<file path="config.mk">
export PLATFORM = ihp-sg13g2
export DESIGN_NAME = tcp_rx_read_scheduler
export DESIGN_NICKNAME = d
export VERILOG_FILES = /design/src/rtl/tcp_offpath_pkg.sv /design/src/rtl/sched_notif_fifo.sv /design/src/rtl/tcp_rx_read_scheduler.sv
export SDC_FILE = /design/constraint.sdc
export NUM_CORES = 1
export LEC_CHECK = 0
export ABC_AREA = 0
export BUFFER_PORTS_ARGS = -buffer_cell sg13g2_buf_2
export CORE_MARGIN = 22
export CORE_UTILIZATION = 61
export CTS_CLUSTER_SIZE = 5
export DETAILED_ROUTE_END_ITERATION = 8
export PLACE_DENSITY = 0.84
export SLEW_MARGIN = 20
export SYNTH_ARGS = -nofsm -noshare
export SYNTH_HDL_FRONTEND = slang
export SYNTH_HIERARCHICAL = 1
export SYNTH_SLANG_ARGS = --single-unit
</file>
<file path="constraint.sdc">
create_clock -name clk -period 3.7 [get_ports clk]
set_clock_uncertainty 0.15 [all_clocks]
set_input_delay 0.555 -clock clk [delete_from_list [all_inputs] [get_ports clk]]
set_output_delay 0.555 -clock clk [all_outputs]
set_load 0.02 [all_outputs]
</file>
<file path="src/rtl/tcp_offpath_pkg.sv">
// tcp_offpath_pkg: shared notification layout, beat sizing and scheduler states
// for the off-path TCP wrapper.
package tcp_offpath_pkg;
    localparam int NOTIF_W     = 88;
    localparam int SESSION_LSB = 0;
    localparam int SESSION_W   = 16;
    localparam int LEN_LSB     = 16;
    localparam int LEN_W       = 16;
    localparam int BEAT_BYTES  = 64;
    localparam int BEAT_SHIFT  = $clog2(BEAT_BYTES);
    localparam int BEATS_W     = 11;

    typedef enum logic [1:0] {IDLE, CHECK, ISSUE} sched_state_t;

    // 17-bit sum so a 65535-byte payload rounds up to 1024 beats without overflow
    function automatic logic [BEATS_W-1:0] len_to_beats(input logic [LEN_W-1:0] len);
        logic [LEN_W:0] sum;
        sum = {1'b0, len} + (LEN_W+1)'(BEAT_BYTES - 1);
        return BEATS_W'(sum >> BEAT_SHIFT);
    endfunction
endpackage

</file>
<file path="src/rtl/sched_notif_fifo.sv">
// sched_notif_fifo: synchronous first-word-fall-through FIFO holding queued
// TOE notifications; o_data always shows the head entry when not empty.
module sched_notif_fifo #(
    parameter int DEPTH = 16,
    parameter int WIDTH = 88
) (
    input  logic             clk,
    input  logic             rstn,
    input  logic             i_wr,
    input  logic [WIDTH-1:0] i_data,
    input  logic             i_rd,
    output logic [WIDTH-1:0] o_data,
    output logic             o_full,
    output logic             o_empty
);
    localparam int AW = $clog2(DEPTH);

    logic [WIDTH-1:0] r_mem [DEPTH];
    logic [AW:0]      r_wr_ptr;
    logic [AW:0]      r_rd_ptr;
    logic             w_wr;
    logic             w_rd;

    assign o_empty = r_wr_ptr == r_rd_ptr;
    assign o_full  = (r_wr_ptr[AW] != r_rd_ptr[AW]) && (r_wr_ptr[AW-1:0] == r_rd_ptr[AW-1:0]);
    assign w_wr    = i_wr && !o_full;
    assign w_rd    = i_rd && !o_empty;
    assign o_data  = r_mem[r_rd_ptr[AW-1:0]];

    always_ff @(posedge clk) begin
        if (!rstn) begin
            r_wr_ptr <= '0;
            r_rd_ptr <= '0;
        end else begin
            r_wr_ptr <= r_wr_ptr + (AW+1)'(w_wr);
            r_rd_ptr <= r_rd_ptr + (AW+1)'(w_rd);
        end
    end

    always_ff @(posedge clk) begin
        if (w_wr)
            r_mem[r_wr_ptr[AW-1:0]] <= i_data;
    end
endmodule

</file>
<file path="src/rtl/tcp_rx_read_scheduler.sv">
// tcp_rx_read_scheduler: queues TOE notifications and issues one read_package
// request plus app metadata per notification once the RX buffer has room.
module tcp_rx_read_scheduler
    import tcp_offpath_pkg::*;
#(
    parameter int BUF_BEATS   = 4096,
    parameter int NOTIF_DEPTH = 16
) (
    input  logic                           clk,
    input  logic                           rstn,
    input  logic                           enable,
    input  logic                           s_notif_valid,
    output logic                           s_notif_ready,
    input  logic [87:0]                    s_notif_data,
    output logic                           m_read_pkg_valid,
    input  logic                           m_read_pkg_ready,
    output logic [31:0]                    m_read_pkg_data,
    output logic                           m_meta_valid,
    input  logic                           m_meta_ready,
    output logic [87:0]                    m_meta_data,
    input  logic                           rx_beat_consumed,
    output logic [$clog2(BUF_BEATS+1)-1:0] credits,
    output logic [31:0]                    stall_cycles,
    output logic [31:0]                    zero_len_drops,
    output logic                           credit_err
);
    localparam int CW = $clog2(BUF_BEATS + 1);

    sched_state_t       r_state;
    sched_state_t       w_state_nxt;
    logic [NOTIF_W-1:0] r_head;
    logic [BEATS_W-1:0] r_beats;
    logic               r_rd_pend;
    logic               r_meta_pend;
    logic [CW-1:0]      r_credits;
    logic [31:0]        r_stall_cycles;
    logic [31:0]        r_zero_len_drops;
    logic               r_credit_err;

    logic [NOTIF_W-1:0] w_fifo_data;
    logic               w_full;
    logic               w_empty;
    logic               w_pop;
    logic [LEN_W-1:0]   w_len;
    logic               w_zero;
    logic               w_fits;
    logic               w_debit;
    logic               w_stall;
    logic               w_rd_hs;
    logic               w_meta_hs;
    logic [CW:0]        w_cred_sum;
    logic               w_sat;

    sched_notif_fifo #(.DEPTH(NOTIF_DEPTH), .WIDTH(NOTIF_W)) u_fifo (
        .clk     (clk),
        .rstn    (rstn),
        .i_wr    (s_notif_valid && s_notif_ready),
        .i_data  (s_notif_data),
        .i_rd    (w_pop),
        .o_data  (w_fifo_data),
        .o_full  (w_full),
        .o_empty (w_empty)
    );

    assign s_notif_ready    = rstn && !w_full;
    assign w_pop            = (r_state == IDLE) && enable && !w_empty;
    assign w_len            = r_head[LEN_LSB +: LEN_W];
    assign w_zero           = w_len == '0;
    assign w_fits           = CW'(r_beats) <= r_credits;
    assign w_debit          = (r_state == CHECK) && !w_zero && w_fits;
    assign w_stall          = (r_state == CHECK) && !w_zero && !w_fits;
    // Valids are gated by reset so they drop in the very cycle reset is asserted
    assign m_read_pkg_valid = rstn && r_rd_pend;
    assign m_meta_valid     = rstn && r_meta_pend;
    assign m_read_pkg_data  = {w_len, r_head[SESSION_LSB +: SESSION_W]};
    assign m_meta_data      = r_head;
    assign w_rd_hs          = m_read_pkg_valid && m_read_pkg_ready;
    assign w_meta_hs        = m_meta_valid && m_meta_ready;
    assign w_cred_sum       = {1'b0, r_credits} - (w_debit ? (CW+1)'(r_beats) : '0)
                              + (CW+1)'(rx_beat_consumed);
    assign w_sat            = w_cred_sum > (CW+1)'(BUF_BEATS);
    assign credits          = r_credits;
    assign stall_cycles     = r_stall_cycles;
    assign zero_len_drops   = r_zero_len_drops;
    assign credit_err       = r_credit_err;

    always_comb begin
        w_state_nxt = r_state;
        case (r_state)
            IDLE:    w_state_nxt = w_pop ? CHECK : IDLE;
            CHECK:   w_state_nxt = w_zero ? IDLE : (w_fits ? ISSUE : CHECK);
            ISSUE:   w_state_nxt = ((!r_rd_pend || w_rd_hs) && (!r_meta_pend || w_meta_hs)) ? IDLE : ISSUE;
            default: w_state_nxt = IDLE;
        endcase
    end

    always_ff @(posedge clk) begin
        if (!rstn)
            r_state <= IDLE;
        else
            r_state <= w_state_nxt;
    end

    always_ff @(posedge clk) begin
        if (!rstn) begin
            r_head           <= '0;
            r_beats          <= '0;
            r_rd_pend        <= 1'b0;
            r_meta_pend      <= 1'b0;
            r_credits        <= CW'(BUF_BEATS);
            r_stall_cycles   <= '0;
            r_zero_len_drops <= '0;
            r_credit_err     <= 1'b0;
        end else begin
            if (w_pop) begin
                r_head  <= w_fifo_data;
                r_beats <= len_to_beats(w_fifo_data[LEN_LSB +: LEN_W]);
            end
            r_rd_pend        <= w_debit || (r_rd_pend && !w_rd_hs);
            r_meta_pend      <= w_debit || (r_meta_pend && !w_meta_hs);
            r_credits        <= w_sat ? CW'(BUF_BEATS) : w_cred_sum[CW-1:0];
            r_credit_err     <= r_credit_err || w_sat;
            r_stall_cycles   <= r_stall_cycles + 32'(w_stall);
            r_zero_len_drops <= r_zero_len_drops + 32'((r_state == CHECK) && w_zero);
        end
    end
endmodule
</file>
==> results of run 1 <==
==> worst min-delay path by stage <==
| stage | start | to | slack, ns | depth (start not counted) |
|---|---|---|---|---|
| final | m_meta_data[61] | m_meta_data[61] | 0.15 | 2 |
| after global routing | s_notif_data[43] | u_fifo/r_mem[15][43] | 0.04 | 2 |
| after CTS | s_notif_data[40] | u_fifo/r_mem[3][40] | 0.05 | 2 |
| after detailed placement | m_meta_data[74] | m_meta_data[74] | 0.15 | 2 |
| after global placement | m_meta_data[32] | m_meta_data[32] | 0.14 | 2 |
| after floorplan | u_fifo/r_mem[12][67] | u_fifo/r_mem[12][67] | 0.15 | 1 |
==> cells in the final DEF (no fill, tap or decap), types with 20 or more instances in the layout <==
master / synthesis / layout
dfrbpq_1: 1599 / 1599
tiehi: 2 / 1599
mux2_1: 1434 / 1434
buf_1: 344 / 585
buf_16: 45 / 401
buf_2: 86 / 395
mux4_1: 352 / 352
nand2_1: 246 / 246
a22oi_1: 172 / 172
nor2_1: 152 / 152
a21oi_1: 142 / 142
nand2b_1: 107 / 107
o21ai_1: 73 / 73
xnor2_1: 66 / 66
inv_1: 43 / 44
and2_1: 41 / 41
nor2b_1: 36 / 36
nand4_1: 34 / 34
nand3_1: 33 / 33
xor2_1: 29 / 29
nor3_1: 22 / 22
a21o_1: 20 / 20
==> synth_stat cells, types with 66 or more instances <==
cell type  count  area share, %
buf_1        344            1.8
xnor2_1       66           0.69
a22oi_1      172            1.3
dfrbpq_1    1599             57
mux4_1       352            9.7
nand2b_1     107           0.70
nor2_1       152           0.80
mux2_1      1434             19
o21ai_1       73           0.48
buf_2         86           0.56
buf_8        121            2.1
a21oi_1      142           0.93
nand2_1      246            1.3
==> registers in the layout, indices dropped and copies added, names as in the netlist <==
| register | count |
|---|---|
| m_meta_data | 88 |
| u_fifo/r_mem | 1408 |
| u_fifo/r_rd_ptr | 5 |
| u_fifo/r_wr_ptr | 5 |
| zero_len_drops | 32 |
| r_meta_pend | 1 |
| r_state | 2 |
| r_rd_pend | 1 |
| r_beats | 11 |
| credit_err | 1 |
| credits | 13 |
| stall_cycles | 32 |
==> metrics by stage <==
| step | cell area [sq um] | setup slack (ns) |
|---|---|---|
| 2_1_floorplan | 150000 | 0.894 |
| 3_3_place_gp | 150000 | 0.294 |
| 3_5_place_dp | 150000 | 0.172 |
| 4_1_cts | 168000 | 0.176 |
| 5_1_grt | 168000 | 0.00475 |
| 6_report | 168000 | 0.243 |
==> kinds of logic (layout without fill, tap and decap cells) <==
family | after synthesis | after routing | share of synthesized area [%]
mux | 1786 | 1786 | 28.5
buf+inv | 649 | 1459 | 6.18
xor+xnor | 95 | 95 | 0.996
other cells | 2 | 1599 | 0.0105
simple gates | 744 | 744 | 4.63
compound gates | 422 | 422 | 3.10
flops | 1599 | 1599 | 56.6
==> routing by layer <==
layer / vias up / part of all wire (%) / GRT usage, %
Metal1: 24100 / - / -
Metal2: 23600 / 54 / 32.4
Metal3: 1249 / 43 / 20.2
Metal4: 14 / 3.1 / 0.354
Metal5: - / 0.027 / 0
==> power groups by stage <==
stage               clock network [mW]  logic [mW]  registers, mW
detailed placement                   0        2.96           25.1
finish                            22.1        3.10           25.0
global placement                     0        2.92           25.1
floorplan                            0        2.31           25.0
global route                      22.7        3.37           25.0
CTS                               22.1        3.02           25.0
==> final cells by class <==
| class | instances | area (sq um) | share of cell area (%) |
|---|---|---|---|
| Sequential cell | 1599 | 78300 | 46.5 |
| Multi-Input combinational cell | 3047 | 51500 | 30.6 |
| Clock buffer | 401 | 18200 | 10.8 |
| Tie cell | 1599 | 11600 | 6.89 |
| Timing Repair Buffer | 1014 | 8460 | 5.02 |
| Inverter | 43 | 234 | 0.139 |
| Clock inverter | 1 | 5.44 | 0.00323 |
==> worst max-delay path, delay by kind of cell (launching register included) <==
kind | cells | cell delay (ns)
simple gates | 10 | 1.76
buf+inv | 3 | 0.50
flops | 1 | 0.22
compound gates | 4 | 0.71
==> timing repair <==
item | CTS | global route
endpoints found under the setup margin | 0 | 10
resized for setup | 0 | 0
setup buffers | 0 | 1
==> impl_metrics.xml, run 1 <==
<?xml version="1.0" encoding="UTF-8"?>
<metrics>
  <group name="worst_setup_path">
    <metric name="r2r_endpoint" unit="">credits[4]</metric>
    <metric name="reg2reg_path_depth" unit="">17</metric>
    <metric name="critPathArrivalTime" unit="ns">3.61</metric>
    <metric name="crit_type" unit="">reg2reg</metric>
    <metric name="worstSetupStartpointType" unit="">flop</metric>
    <metric name="worst_path_most_repeated_cell" unit="">buf_1</metric>
    <metric name="cpPeakStageDelay" unit="ns">0.35</metric>
    <metric name="worst-path-max-fanout" unit="">8</metric>
    <metric name="critPathCaptureType" unit="">flop</metric>
    <metric name="endpoint" unit="">credits[4]</metric>
    <metric name="critPathSlowestCell" unit="">nand3_1</metric>
    <metric name="reg2reg_slack" unit="ns">0.24</metric>
    <metric name="critPathLaunch" unit="">r_beats[8]</metric>
    <metric name="worst_path_required" unit="ns">3.85</metric>
    <metric name="timing.rr.start" unit="">r_beats[8]</metric>
    <metric name="crit_path_cell_trace" unit="">buf_1 &gt; nor2b_1 &gt; nor4_2 &gt; nand3_1 &gt; a21o_1 &gt; nand3_1 &gt; and2_1 &gt; buf_1 &gt; a221oi_1 &gt; a21o_1 &gt; nor3_1 &gt; nor4_1 &gt; nand4_1 &gt; nor4_1 &gt; a22oi_1 &gt; buf_1 &gt; nor2b_1</metric>
  </group>
  <group name="timing">
    <metric name="slew_margin_rel" unit="%">60.7</metric>
    <metric name="final-hold-violation-count" unit="">0</metric>
    <metric name="final_period_minus_worst_setup_slack" unit="ns">3.46</metric>
    <metric name="finalCritPeriodShare" unit="%">93.4</metric>
    <metric name="final-setup-viol-count" unit="">0</metric>
    <metric name="holdWs" unit="ns">0.154</metric>
    <metric name="setup_repair_after_global_routing_missed_its_margin" unit="">no</metric>
    <metric name="fmax" unit="MHz">289</metric>
    <metric name="worst_slew_pin_slew" unit="ns">0.987</metric>
    <metric name="totalNegativeSetupSlack" unit="ns">0</metric>
    <metric name="final_report_max_slew_violation_count" unit="">0</metric>
    <metric name="fanout_violations" unit="">1</metric>
  </group>
  <group name="detailed_routing">
    <metric name="final_antenna_net_count" unit="">0</metric>
    <metric name="dr.first_iter.drc_count" unit="">2674</metric>
    <metric name="drc_errors" unit="">0</metric>
    <metric name="detail_route.wirelength.metal2" unit="um">150000</metric>
    <metric name="routed_length_on_metal4" unit="um">8670</metric>
    <metric name="drt_pre_antenna_iters" unit="">5</metric>
    <metric name="routed_wl" unit="um">279000</metric>
    <metric name="overall_via_count_from_detail_route" unit="">49000</metric>
    <metric name="detail_route.vias_per_cell" unit="">6.36</metric>
    <metric name="wl_per_cell" unit="um">36.2</metric>
    <metric name="wl_metal3" unit="um">121000</metric>
  </group>
  <group name="pwr">
    <metric name="power_frac_clock" unit="%">44.0</metric>
    <metric name="p_per_area" unit="nW/um^2">298</metric>
    <metric name="power.leakage" unit="nW">5040</metric>
    <metric name="p_total" unit="mW">50.2</metric>
    <metric name="sequentialPowerShare" unit="%">49.8</metric>
    <metric name="pwr-share-comb" unit="%">6.2</metric>
    <metric name="power.share.switching" unit="%">16.8</metric>
    <metric name="internal_power" unit="mW">41.7</metric>
    <metric name="ir_worst_vdd" unit="uV">6260</metric>
    <metric name="power_switching" unit="mW">8.41</metric>
  </group>
  <group name="placed_design">
    <metric name="place_congestion" unit="">0.552</metric>
    <metric name="numPlacedInstances" unit="">7301</metric>
    <metric name="dpl.hpwl" unit="um">191000</metric>
    <metric name="io_buffer_count" unit="">295</metric>
  </group>
  <group name="global_route">
    <metric name="gr-total-overflow" unit="">0</metric>
    <metric name="antenna_found_initial" unit="">1</metric>
    <metric name="grt_max_degree" unit="">17</metric>
    <metric name="grt.total_usage" unit="%">12.9</metric>
    <metric name="grt_first_pass_wirelength" unit="um">414000</metric>
    <metric name="grt_pass1_vias" unit="">51700</metric>
  </group>
  <group name="synthesis">
    <metric name="post_synth_inst_count" unit="">5297</metric>
    <metric name="sequential_share_of_the_synthesized_area" unit="%">56.6</metric>
    <metric name="synth_area_per_cell" unit="sq um">26.1</metric>
    <metric name="netlist_area" unit="sq um">138000</metric>
    <metric name="netlist-cell-type-count" unit="">39</metric>
    <metric name="synthFlopType" unit="">dfrbpq_1</metric>
    <metric name="ys_warn_count" unit="">4</metric>
    <metric name="yosys_register_bits" unit="">1599</metric>
  </group>
  <group name="finish">
    <metric name="syn_to_final_growth" unit="%">21.6</metric>
    <metric name="stdcell_count" unit="">7704</metric>
    <metric name="insertedDiodeCount" unit="">0</metric>
    <metric name="drive_gt1_share" unit="%">11.0</metric>
    <metric name="postLayoutCoreUtil" unit="%">74.8</metric>
    <metric name="final_nets" unit="">7800</metric>
    <metric name="num-fill-cells" unit="">7880</metric>
  </group>
  <group name="floorplan">
    <metric name="fp.dieW" unit="um">520</metric>
    <metric name="taps" unit="">0</metric>
    <metric name="fp.coreArea" unit="sq um">225000</metric>
    <metric name="boundaryPins" unit="">296</metric>
    <metric name="die_area" unit="sq um">271000</metric>
    <metric name="die_h" unit="um">520</metric>
    <metric name="core.rowCount" unit="">125</metric>
    <metric name="floorplan.initialDensity" unit="%">61.5</metric>
  </group>
  <group name="status">
    <metric name="violations" unit="">max-fanout violations</metric>
    <metric name="outcome" unit="">finished with violations</metric>
  </group>
  <group name="cts">
    <metric name="cts.htree.levels" unit="">6</metric>
    <metric name="clock-root-buffer" unit="">buf_16</metric>
    <metric name="cts.sinks" unit="">1599</metric>
    <metric name="cts_buffers" unit="">401</metric>
    <metric name="insertion_delay" unit="ns">0.43</metric>
    <metric name="cts_hold_repair.buffers" unit="">0</metric>
    <metric name="cts_max_path_buffers" unit="">4</metric>
    <metric name="cts_tree" unit="">built</metric>
    <metric name="clk_pin_slew_worst_paths" unit="ns">0.02</metric>
  </group>
  <group name="job">
    <metric name="max-cap-violations" unit="">0</metric>
  </group>
  <group name="hold_path">
    <metric name="min_path_type" unit="">reg2reg</metric>
  </group>
</metrics>
Note: power is estimated with default switching activity, not from simulation.
==> inputs of run 2 (changes only) <==
--- a/config.mk
+++ b/config.mk
@@ -8,12 +8,13 @@
 export ABC_AREA = 0
 export BUFFER_PORTS_ARGS = -buffer_cell sg13g2_buf_2
 export CORE_MARGIN = 22
-export CORE_UTILIZATION = 61
+export CORE_UTILIZATION = 40
 export CTS_CLUSTER_SIZE = 5
 export DETAILED_ROUTE_END_ITERATION = 8
-export PLACE_DENSITY = 0.84
+export PLACE_DENSITY = 0.59
 export SLEW_MARGIN = 20
 export SYNTH_ARGS = -nofsm -noshare
 export SYNTH_HDL_FRONTEND = slang
 export SYNTH_HIERARCHICAL = 1
 export SYNTH_SLANG_ARGS = --single-unit
+export TNS_END_PERCENT = 30
==> run 2 against run 1 <==
The flow still finishes with violations (max-fanout violations). Core utilization shrank 26 points. Critical path depth is the same. Worst hold slack lost 0.0031 ns. Maximum frequency grew 2.9%. Cell count grew 0.45%. Global-route usage shrank 4.5 points. Die area grew 48%. First-iteration DRC count shrank 34%. Non-clock buffer count grew 35. Clock-buffer cell count is the same. Register-to-register slack gained 0.097 ns. Sequential power is essentially flat. Largest cell class unchanged. Highest routed layer unchanged.
==> impl_metrics.xml, run 2 (synthesized netlist as in run 1, its figures left out) <==
<?xml version="1.0" encoding="UTF-8"?>
<metrics>
  <group name="worst_setup_path">
    <metric name="cp_bufs_invs" unit="">3</metric>
    <metric name="critPathArrivalTime" unit="ns">3.54</metric>
    <metric name="worst_path_most_repeated_cell" unit="">buf_1</metric>
    <metric name="crit_family" unit="">simple AND/OR/NAND/NOR gates</metric>
    <metric name="cpPeakStageDelay" unit="ns">0.25</metric>
    <metric name="crit_type" unit="">reg2reg</metric>
    <metric name="crit_path_cell_trace" unit="">buf_1 &gt; nor2b_1 &gt; nor4_2 &gt; nand3_1 &gt; a21o_1 &gt; nand3_1 &gt; and2_1 &gt; buf_1 &gt; a221oi_1 &gt; a21o_1 &gt; nor3_1 &gt; nor4_1 &gt; nand4_1 &gt; nor4_1 &gt; a22oi_1 &gt; buf_1 &gt; nor2_1</metric>
    <metric name="worst-path-max-fanout" unit="">8</metric>
    <metric name="worst_path_required" unit="ns">3.88</metric>
    <metric name="worstSetupStartpointType" unit="">flop</metric>
    <metric name="critPathCaptureType" unit="">flop</metric>
    <metric name="critPathSlowestCell" unit="">nand3_1</metric>
  </group>
  <group name="finish">
    <metric name="layout.cells.most_common_list" unit="">1599 x dfrbpq_1, 1599 x tiehi, 1434 x mux2_1</metric>
    <metric name="num-fill-cells" unit="">18300</metric>
    <metric name="insertedDiodeCount" unit="">0</metric>
    <metric name="seq_area" unit="sq um">78300</metric>
    <metric name="final_area" unit="sq um">169000</metric>
    <metric name="area_occupied_by_multi_input_gates" unit="sq um">51500</metric>
    <metric name="drive_gt1_share" unit="%">10.6</metric>
    <metric name="flip_flop_count_of_the_largest_register_after_layout" unit="">1408</metric>
    <metric name="final_nets" unit="">7835</metric>
    <metric name="syn_to_final_growth" unit="%">21.8</metric>
  </group>
  <group name="placed_design">
    <metric name="dpl_cell_area" unit="sq um">150000</metric>
    <metric name="place_congestion" unit="">0.497</metric>
    <metric name="dpl.hpwl" unit="um">196000</metric>
    <metric name="io_buffer_count" unit="">295</metric>
  </group>
  <group name="timing">
    <metric name="final-setup-viol-count" unit="">0</metric>
    <metric name="final_period_minus_worst_setup_slack" unit="ns">3.36</metric>
    <metric name="final_report_max_slew_violation_count" unit="">0</metric>
    <metric name="totalNegativeSetupSlack" unit="ns">0</metric>
    <metric name="fmax" unit="MHz">298</metric>
    <metric name="worst_slew_pin_slew" unit="ns">1.02</metric>
    <metric name="setup_repair_after_global_routing_missed_its_margin" unit="">no</metric>
    <metric name="slew_margin_rel" unit="%">59.5</metric>
    <metric name="final-hold-violation-count" unit="">0</metric>
    <metric name="finalCritPeriodShare" unit="%">90.8</metric>
    <metric name="fanout_violations" unit="">1</metric>
  </group>
  <group name="floorplan">
    <metric name="fp.coreArea" unit="sq um">345000</metric>
    <metric name="taps" unit="">0</metric>
    <metric name="boundaryPins" unit="">296</metric>
    <metric name="core.rowCount" unit="">155</metric>
    <metric name="floorplan.initialDensity" unit="%">40.2</metric>
    <metric name="fp.dieW" unit="um">632</metric>
    <metric name="die_area" unit="sq um">400000</metric>
    <metric name="die_h" unit="um">632</metric>
  </group>
  <group name="detailed_routing">
    <metric name="drc_errors" unit="">0</metric>
    <metric name="wl_metal3" unit="um">126000</metric>
    <metric name="drt_pre_antenna_iters" unit="">4</metric>
    <metric name="overall_via_count_from_detail_route" unit="">45400</metric>
    <metric name="final_antenna_net_count" unit="">0</metric>
    <metric name="detail_route.wirelength.metal2" unit="um">138000</metric>
    <metric name="detail_route.vias_per_cell" unit="">5.87</metric>
    <metric name="routed_wl" unit="um">266000</metric>
    <metric name="routed_length_on_metal4" unit="um">2150</metric>
    <metric name="wl_per_cell" unit="um">34.4</metric>
    <metric name="dr.first_iter.drc_count" unit="">1752</metric>
  </group>
  <group name="global_route">
    <metric name="grt_first_pass_wirelength" unit="um">395000</metric>
    <metric name="antenna_found_initial" unit="">3</metric>
    <metric name="gr-total-overflow" unit="">0</metric>
    <metric name="grt_pass1_vias" unit="">50600</metric>
    <metric name="grt_max_degree" unit="">17</metric>
    <metric name="grt.total_usage" unit="%">8.47</metric>
  </group>
  <group name="cts">
    <metric name="cts.sinks" unit="">1599</metric>
    <metric name="cts_buffers" unit="">401</metric>
    <metric name="cts.htree.levels" unit="">6</metric>
    <metric name="insertion_delay" unit="ns">0.46</metric>
    <metric name="ctsResizeCount" unit="">0</metric>
    <metric name="clock-root-buffer" unit="">buf_16</metric>
    <metric name="clk_pin_slew_worst_paths" unit="ns">0.02</metric>
    <metric name="cts_tree" unit="">built</metric>
    <metric name="cts_max_path_buffers" unit="">4</metric>
  </group>
  <group name="pwr">
    <metric name="p_per_area" unit="nW/um^2">298</metric>
    <metric name="power.leakage" unit="nW">12300</metric>
    <metric name="ir_worst_vdd" unit="uV">8710</metric>
    <metric name="p_total" unit="mW">50.2</metric>
  </group>
  <group name="status">
    <metric name="outcome" unit="">finished with violations</metric>
    <metric name="violations" unit="">max-fanout violations</metric>
  </group>
  <group name="hold_path">
    <metric name="min_path_type" unit="">reg2reg</metric>
  </group>
  <group name="job">
    <metric name="max-cap-violations" unit="">0</metric>
  </group>
</metrics>
run 2: cell count changes in the layout (fill, tap and decap cells not counted):
cell	delta
buf_1	+55
buf_8	-7
buf_2	-31
dlygate4sd3_1	+5
buf_4	+13
run 2: cell type report:
| class | instances | share of cell area, % |
|---|---|---|
| Sequential cell | 1599 | 46.5 |
| Multi-Input combinational cell | 3047 | 30.6 |
| Clock buffer | 401 | 10.8 |
| Tie cell | 1599 | 6.88 |
| Timing Repair Buffer | 1049 | 5.15 |
| Inverter | 43 | 0.139 |
| Clock inverter | 1 | 0.00323 |
run 2: routing by layer:
metal / GRT usage [%] / part of all wire [%]
Metal4: 0.00309 / 0.81
Metal2: 19.5 / 52
Metal5: 0 / 0.014
Metal3: 14.8 / 47
run 2: worst paths after layout:
kind / start / end / slack [ns] / depth (start not counted)
worst max-delay path: r_beats[8] / credits[3] / 0.34 / 17
worst min-delay path: m_meta_data[41] / m_meta_data[41] / 0.15 / 2
worst max register to register: r_beats[8] / credits[3] / 0.34 / 17
worst min register to register: m_meta_data[41] / m_meta_data[41] / 0.15 / 2
run 2: metrics by stage:
step,utilization [%],hold WS (ns),worst slack (ns),instances
6_report,48.9,0.151,0.340,7739
5_1_grt,48.9,0.00645,0.0505,7739
4_1_cts,48.9,0.00234,0.297,7734
3_5_place_dp,43.6,0.146,0.312,7329
3_3_place_gp,43.6,0.144,0.313,7329
2_1_floorplan,-,0.149,0.894,6894
run 2: timing repair:
action / 4_1_cts / 5_1_grt
hold buffers: 3 / 2
setup buffers: 0 / 3
endpoints found under the hold margin: 5 / 2
endpoints found under the setup margin: 0 / 8
run 2: worst reg2reg max path, stage delays in order, from the launching register on:
cell      delay [ns]
dfrbpq_1        0.21
buf_1           0.15
nor2b_1         0.23
nor4_2          0.12
nand3_1         0.09
a21o_1          0.13
nand3_1         0.25
and2_1          0.23
buf_1           0.18
a221oi_1        0.23
a21o_1          0.22
nor3_1          0.06
nor4_1          0.25
nand4_1         0.16
nor4_1          0.14
a22oi_1         0.14
buf_1           0.20
nor2_1          0.10
run 2: power breakdown:
part	internal [mW]	total, mW	switching (mW)
clock	15.7	22.2	6.45
combinational	1.44	3.06	1.62
sequential	24.6	24.9	0.321
==> inputs of run 3 (changes only) <==
--- a/config.mk
+++ b/config.mk
@@ -11,7 +11,7 @@
 export CORE_UTILIZATION = 40
 export CTS_CLUSTER_SIZE = 5
 export DETAILED_ROUTE_END_ITERATION = 8
-export PLACE_DENSITY = 0.59
+export PLACE_DENSITY = 0.57
 export SLEW_MARGIN = 20
 export SYNTH_ARGS = -nofsm -noshare
 export SYNTH_HDL_FRONTEND = slang
==> run 3 against run 2 <==
Global-route usage is 0.14 points higher. Sequential power barely moved. The flow still finishes with violations (max-fanout violations). Core utilization is essentially flat. Die area stayed put. Highest routed layer unchanged. Wire length increased by 2.0%.
==> impl_metrics.xml, run 3 (synthesized netlist as in run 1, its figures left out) <==
<?xml version="1.0" encoding="UTF-8"?>
<metrics>
  <group name="status">
    <metric name="outcome" unit="">finished with violations</metric>
    <metric name="violations" unit="">max-fanout violations</metric>
  </group>
  <group name="worst_setup_path">
    <metric name="worst_path_required" unit="ns">3.88</metric>
    <metric name="critPathCaptureType" unit="">flop</metric>
    <metric name="worstSetupStartpointType" unit="">flop</metric>
    <metric name="worst_path_most_repeated_cell" unit="">buf_1</metric>
    <metric name="cpPeakStageDelay" unit="ns">0.34</metric>
    <metric name="worst-path-max-fanout" unit="">8</metric>
    <metric name="crit_type" unit="">reg2reg</metric>
    <metric name="critPathSlowestCell" unit="">or4_1</metric>
    <metric name="critPathArrivalTime" unit="ns">3.55</metric>
    <metric name="crit_path_cell_trace" unit="">buf_1 &gt; nand2b_1 &gt; a221oi_1 &gt; nand2b_1 &gt; a221oi_1 &gt; buf_2 &gt; buf_1 &gt; o21ai_1 &gt; a22oi_1 &gt; or4_1 &gt; mux2_1 &gt; nand4_1 &gt; nand4_1 &gt; nor4_1 &gt; a22oi_1 &gt; buf_1 &gt; nor2_1</metric>
    <metric name="reg2reg_slack" unit="ns">0.33</metric>
  </group>
  <group name="detailed_routing">
    <metric name="detail_route.wirelength.metal2" unit="um">139000</metric>
    <metric name="routed_length_on_metal4" unit="um">1610</metric>
    <metric name="wl_metal3" unit="um">131000</metric>
    <metric name="routed_wl" unit="um">271000</metric>
    <metric name="detail_route.vias_per_cell" unit="">5.87</metric>
    <metric name="wl_per_cell" unit="um">35.2</metric>
    <metric name="overall_via_count_from_detail_route" unit="">45300</metric>
    <metric name="dr.first_iter.drc_count" unit="">1729</metric>
    <metric name="drt_pre_antenna_iters" unit="">4</metric>
    <metric name="final_antenna_net_count" unit="">0</metric>
    <metric name="drc_errors" unit="">0</metric>
  </group>
  <group name="timing">
    <metric name="totalNegativeSetupSlack" unit="ns">0</metric>
    <metric name="final-setup-viol-count" unit="">0</metric>
    <metric name="final-hold-violation-count" unit="">0</metric>
    <metric name="worst_slew_pin_slew" unit="ns">1.35</metric>
    <metric name="final_report_max_slew_violation_count" unit="">0</metric>
    <metric name="slew_margin_rel" unit="%">46.1</metric>
    <metric name="holdWs" unit="ns">0.148</metric>
    <metric name="fmax" unit="MHz">297</metric>
    <metric name="final_period_minus_worst_setup_slack" unit="ns">3.37</metric>
    <metric name="setup_repair_after_global_routing_missed_its_margin" unit="">no</metric>
    <metric name="finalCritPeriodShare" unit="%">91.1</metric>
    <metric name="fanout_violations" unit="">2</metric>
  </group>
  <group name="global_route">
    <metric name="grt_busiest_layer" unit="">Metal2</metric>
    <metric name="grt_first_pass_wirelength" unit="um">400000</metric>
    <metric name="gr-total-overflow" unit="">0</metric>
    <metric name="groute.layer.metal3.usage" unit="%">15.2</metric>
    <metric name="grtUsagemetal2" unit="%">19.6</metric>
    <metric name="antenna_found_initial" unit="">3</metric>
    <metric name="grt_max_degree" unit="">17</metric>
    <metric name="global_route.usage.metal4" unit="%">0.0237</metric>
    <metric name="grt_pass1_vias" unit="">50500</metric>
    <metric name="grt.total_usage" unit="%">8.61</metric>
  </group>
  <group name="finish">
    <metric name="drive_gt1_share" unit="%">10.9</metric>
    <metric name="area_occupied_by_multi_input_gates" unit="sq um">51500</metric>
    <metric name="final_nets" unit="">7816</metric>
    <metric name="num-fill-cells" unit="">18400</metric>
    <metric name="flip_flop_count_of_the_largest_register_after_layout" unit="">1408</metric>
    <metric name="syn_to_final_growth" unit="%">21.8</metric>
    <metric name="layout.cells.most_common_list" unit="">1599 x dfrbpq_1, 1599 x tiehi, 1434 x mux2_1</metric>
    <metric name="seq_area" unit="sq um">78300</metric>
    <metric name="postLayoutCoreUtil" unit="%">48.9</metric>
  </group>
  <group name="placed_design">
    <metric name="place_congestion" unit="">0.497</metric>
    <metric name="io_buffer_count" unit="">295</metric>
    <metric name="dpl.hpwl" unit="um">199000</metric>
  </group>
  <group name="cts">
    <metric name="clk_pin_slew_worst_paths" unit="ns">0.02</metric>
    <metric name="ctsResizeCount" unit="">0</metric>
    <metric name="cts.htree.levels" unit="">6</metric>
    <metric name="cts_tree" unit="">built</metric>
    <metric name="cts.sinks" unit="">1599</metric>
    <metric name="cts_buffers" unit="">401</metric>
    <metric name="cts_max_path_buffers" unit="">4</metric>
    <metric name="clock-root-buffer" unit="">buf_16</metric>
    <metric name="insertion_delay" unit="ns">0.45</metric>
  </group>
  <group name="floorplan">
    <metric name="boundaryPins" unit="">296</metric>
    <metric name="floorplan.initialDensity" unit="%">40.2</metric>
    <metric name="taps" unit="">0</metric>
    <metric name="fp.dieW" unit="um">632</metric>
    <metric name="die_h" unit="um">632</metric>
    <metric name="core.rowCount" unit="">155</metric>
    <metric name="fp.coreArea" unit="sq um">345000</metric>
    <metric name="die_area" unit="sq um">400000</metric>
  </group>
  <group name="pwr">
    <metric name="power.leakage" unit="nW">12200</metric>
    <metric name="p_per_area" unit="nW/um^2">298</metric>
    <metric name="ir_worst_vdd" unit="uV">4930</metric>
  </group>
  <group name="hold_path">
    <metric name="min_path_type" unit="">reg2reg</metric>
  </group>
  <group name="job">
    <metric name="max-cap-violations" unit="">0</metric>
  </group>
</metrics>
[run 3: cell count changes in the layout (fill, tap and decap cells not counted)]
cell / delta
buf_2: +2
buf_1: -39
buf_8: -2
antennanp: +1
buf_4: +22
dlygate4sd3_1: -2
[run 3: what timing repair did]
action | in CTS | in global routing
endpoints found under the setup margin | 0 | 8
hold buffers | 3 | 0
setup buffers | 0 | 2
endpoints found under the hold margin | 3 | 0
[run 3: final timing paths]
kind | endpoint | depth (start not counted) | startpoint
max | credits[3] | 17 | credits[9]
min | m_meta_data[66] | 2 | m_meta_data[66]
max reg2reg | credits[3] | 17 | credits[9]
min reg2reg | m_meta_data[66] | 2 | m_meta_data[66]
[run 3: critical path: cells and delay by family, from the launching register on]
family          cells  cell delay (ns)
simple gates        7             1.25
mux                 1             0.16
flops               1             0.21
compound gates      5             0.79
buf+inv             4             0.67
[run 3: metrics by stage]
step                      total power, mW  instances  area (sq um)  worst slack, ns
after floorplan                      27.3       6894        150000            0.894
after global placement               28.1       7313        150000            0.302
after detailed placement             28.1       7313        150000            0.279
after CTS                            50.3       7718        169000            0.307
after global routing                 51.4       7720        169000           0.0182
final                                50.2       7721        169000            0.328
[run 3: area by class of cell]
type	instances	area share (%)
flip-flops and latches	1599	46.5
multi-input cells	3047	30.6
clock buffers	401	10.8
tie cells	1599	6.89
repair buffers	1030	5.14
inverters	43	0.139
clock inverters	1	0.00323
diodes	1	0.00323
[run 3: layer usage]
| layer | part of all wire, % | vias up |
|---|---|---|
| Metal1 | - | 24100 |
| Metal2 | 51 | 20900 |
| Metal3 | 48 | 284 |
| Metal5 | 0.0026 | - |
| Metal4 | 0.59 | 3 |
[run 3: where the power goes]
| group | switching (mW) | total [mW] | internal, mW |
|---|---|---|---|
| combinational | 1.62 | 3.07 | 1.45 |
| sequential | 0.322 | 24.9 | 24.6 |
| clock | 6.45 | 22.2 | 15.7 |
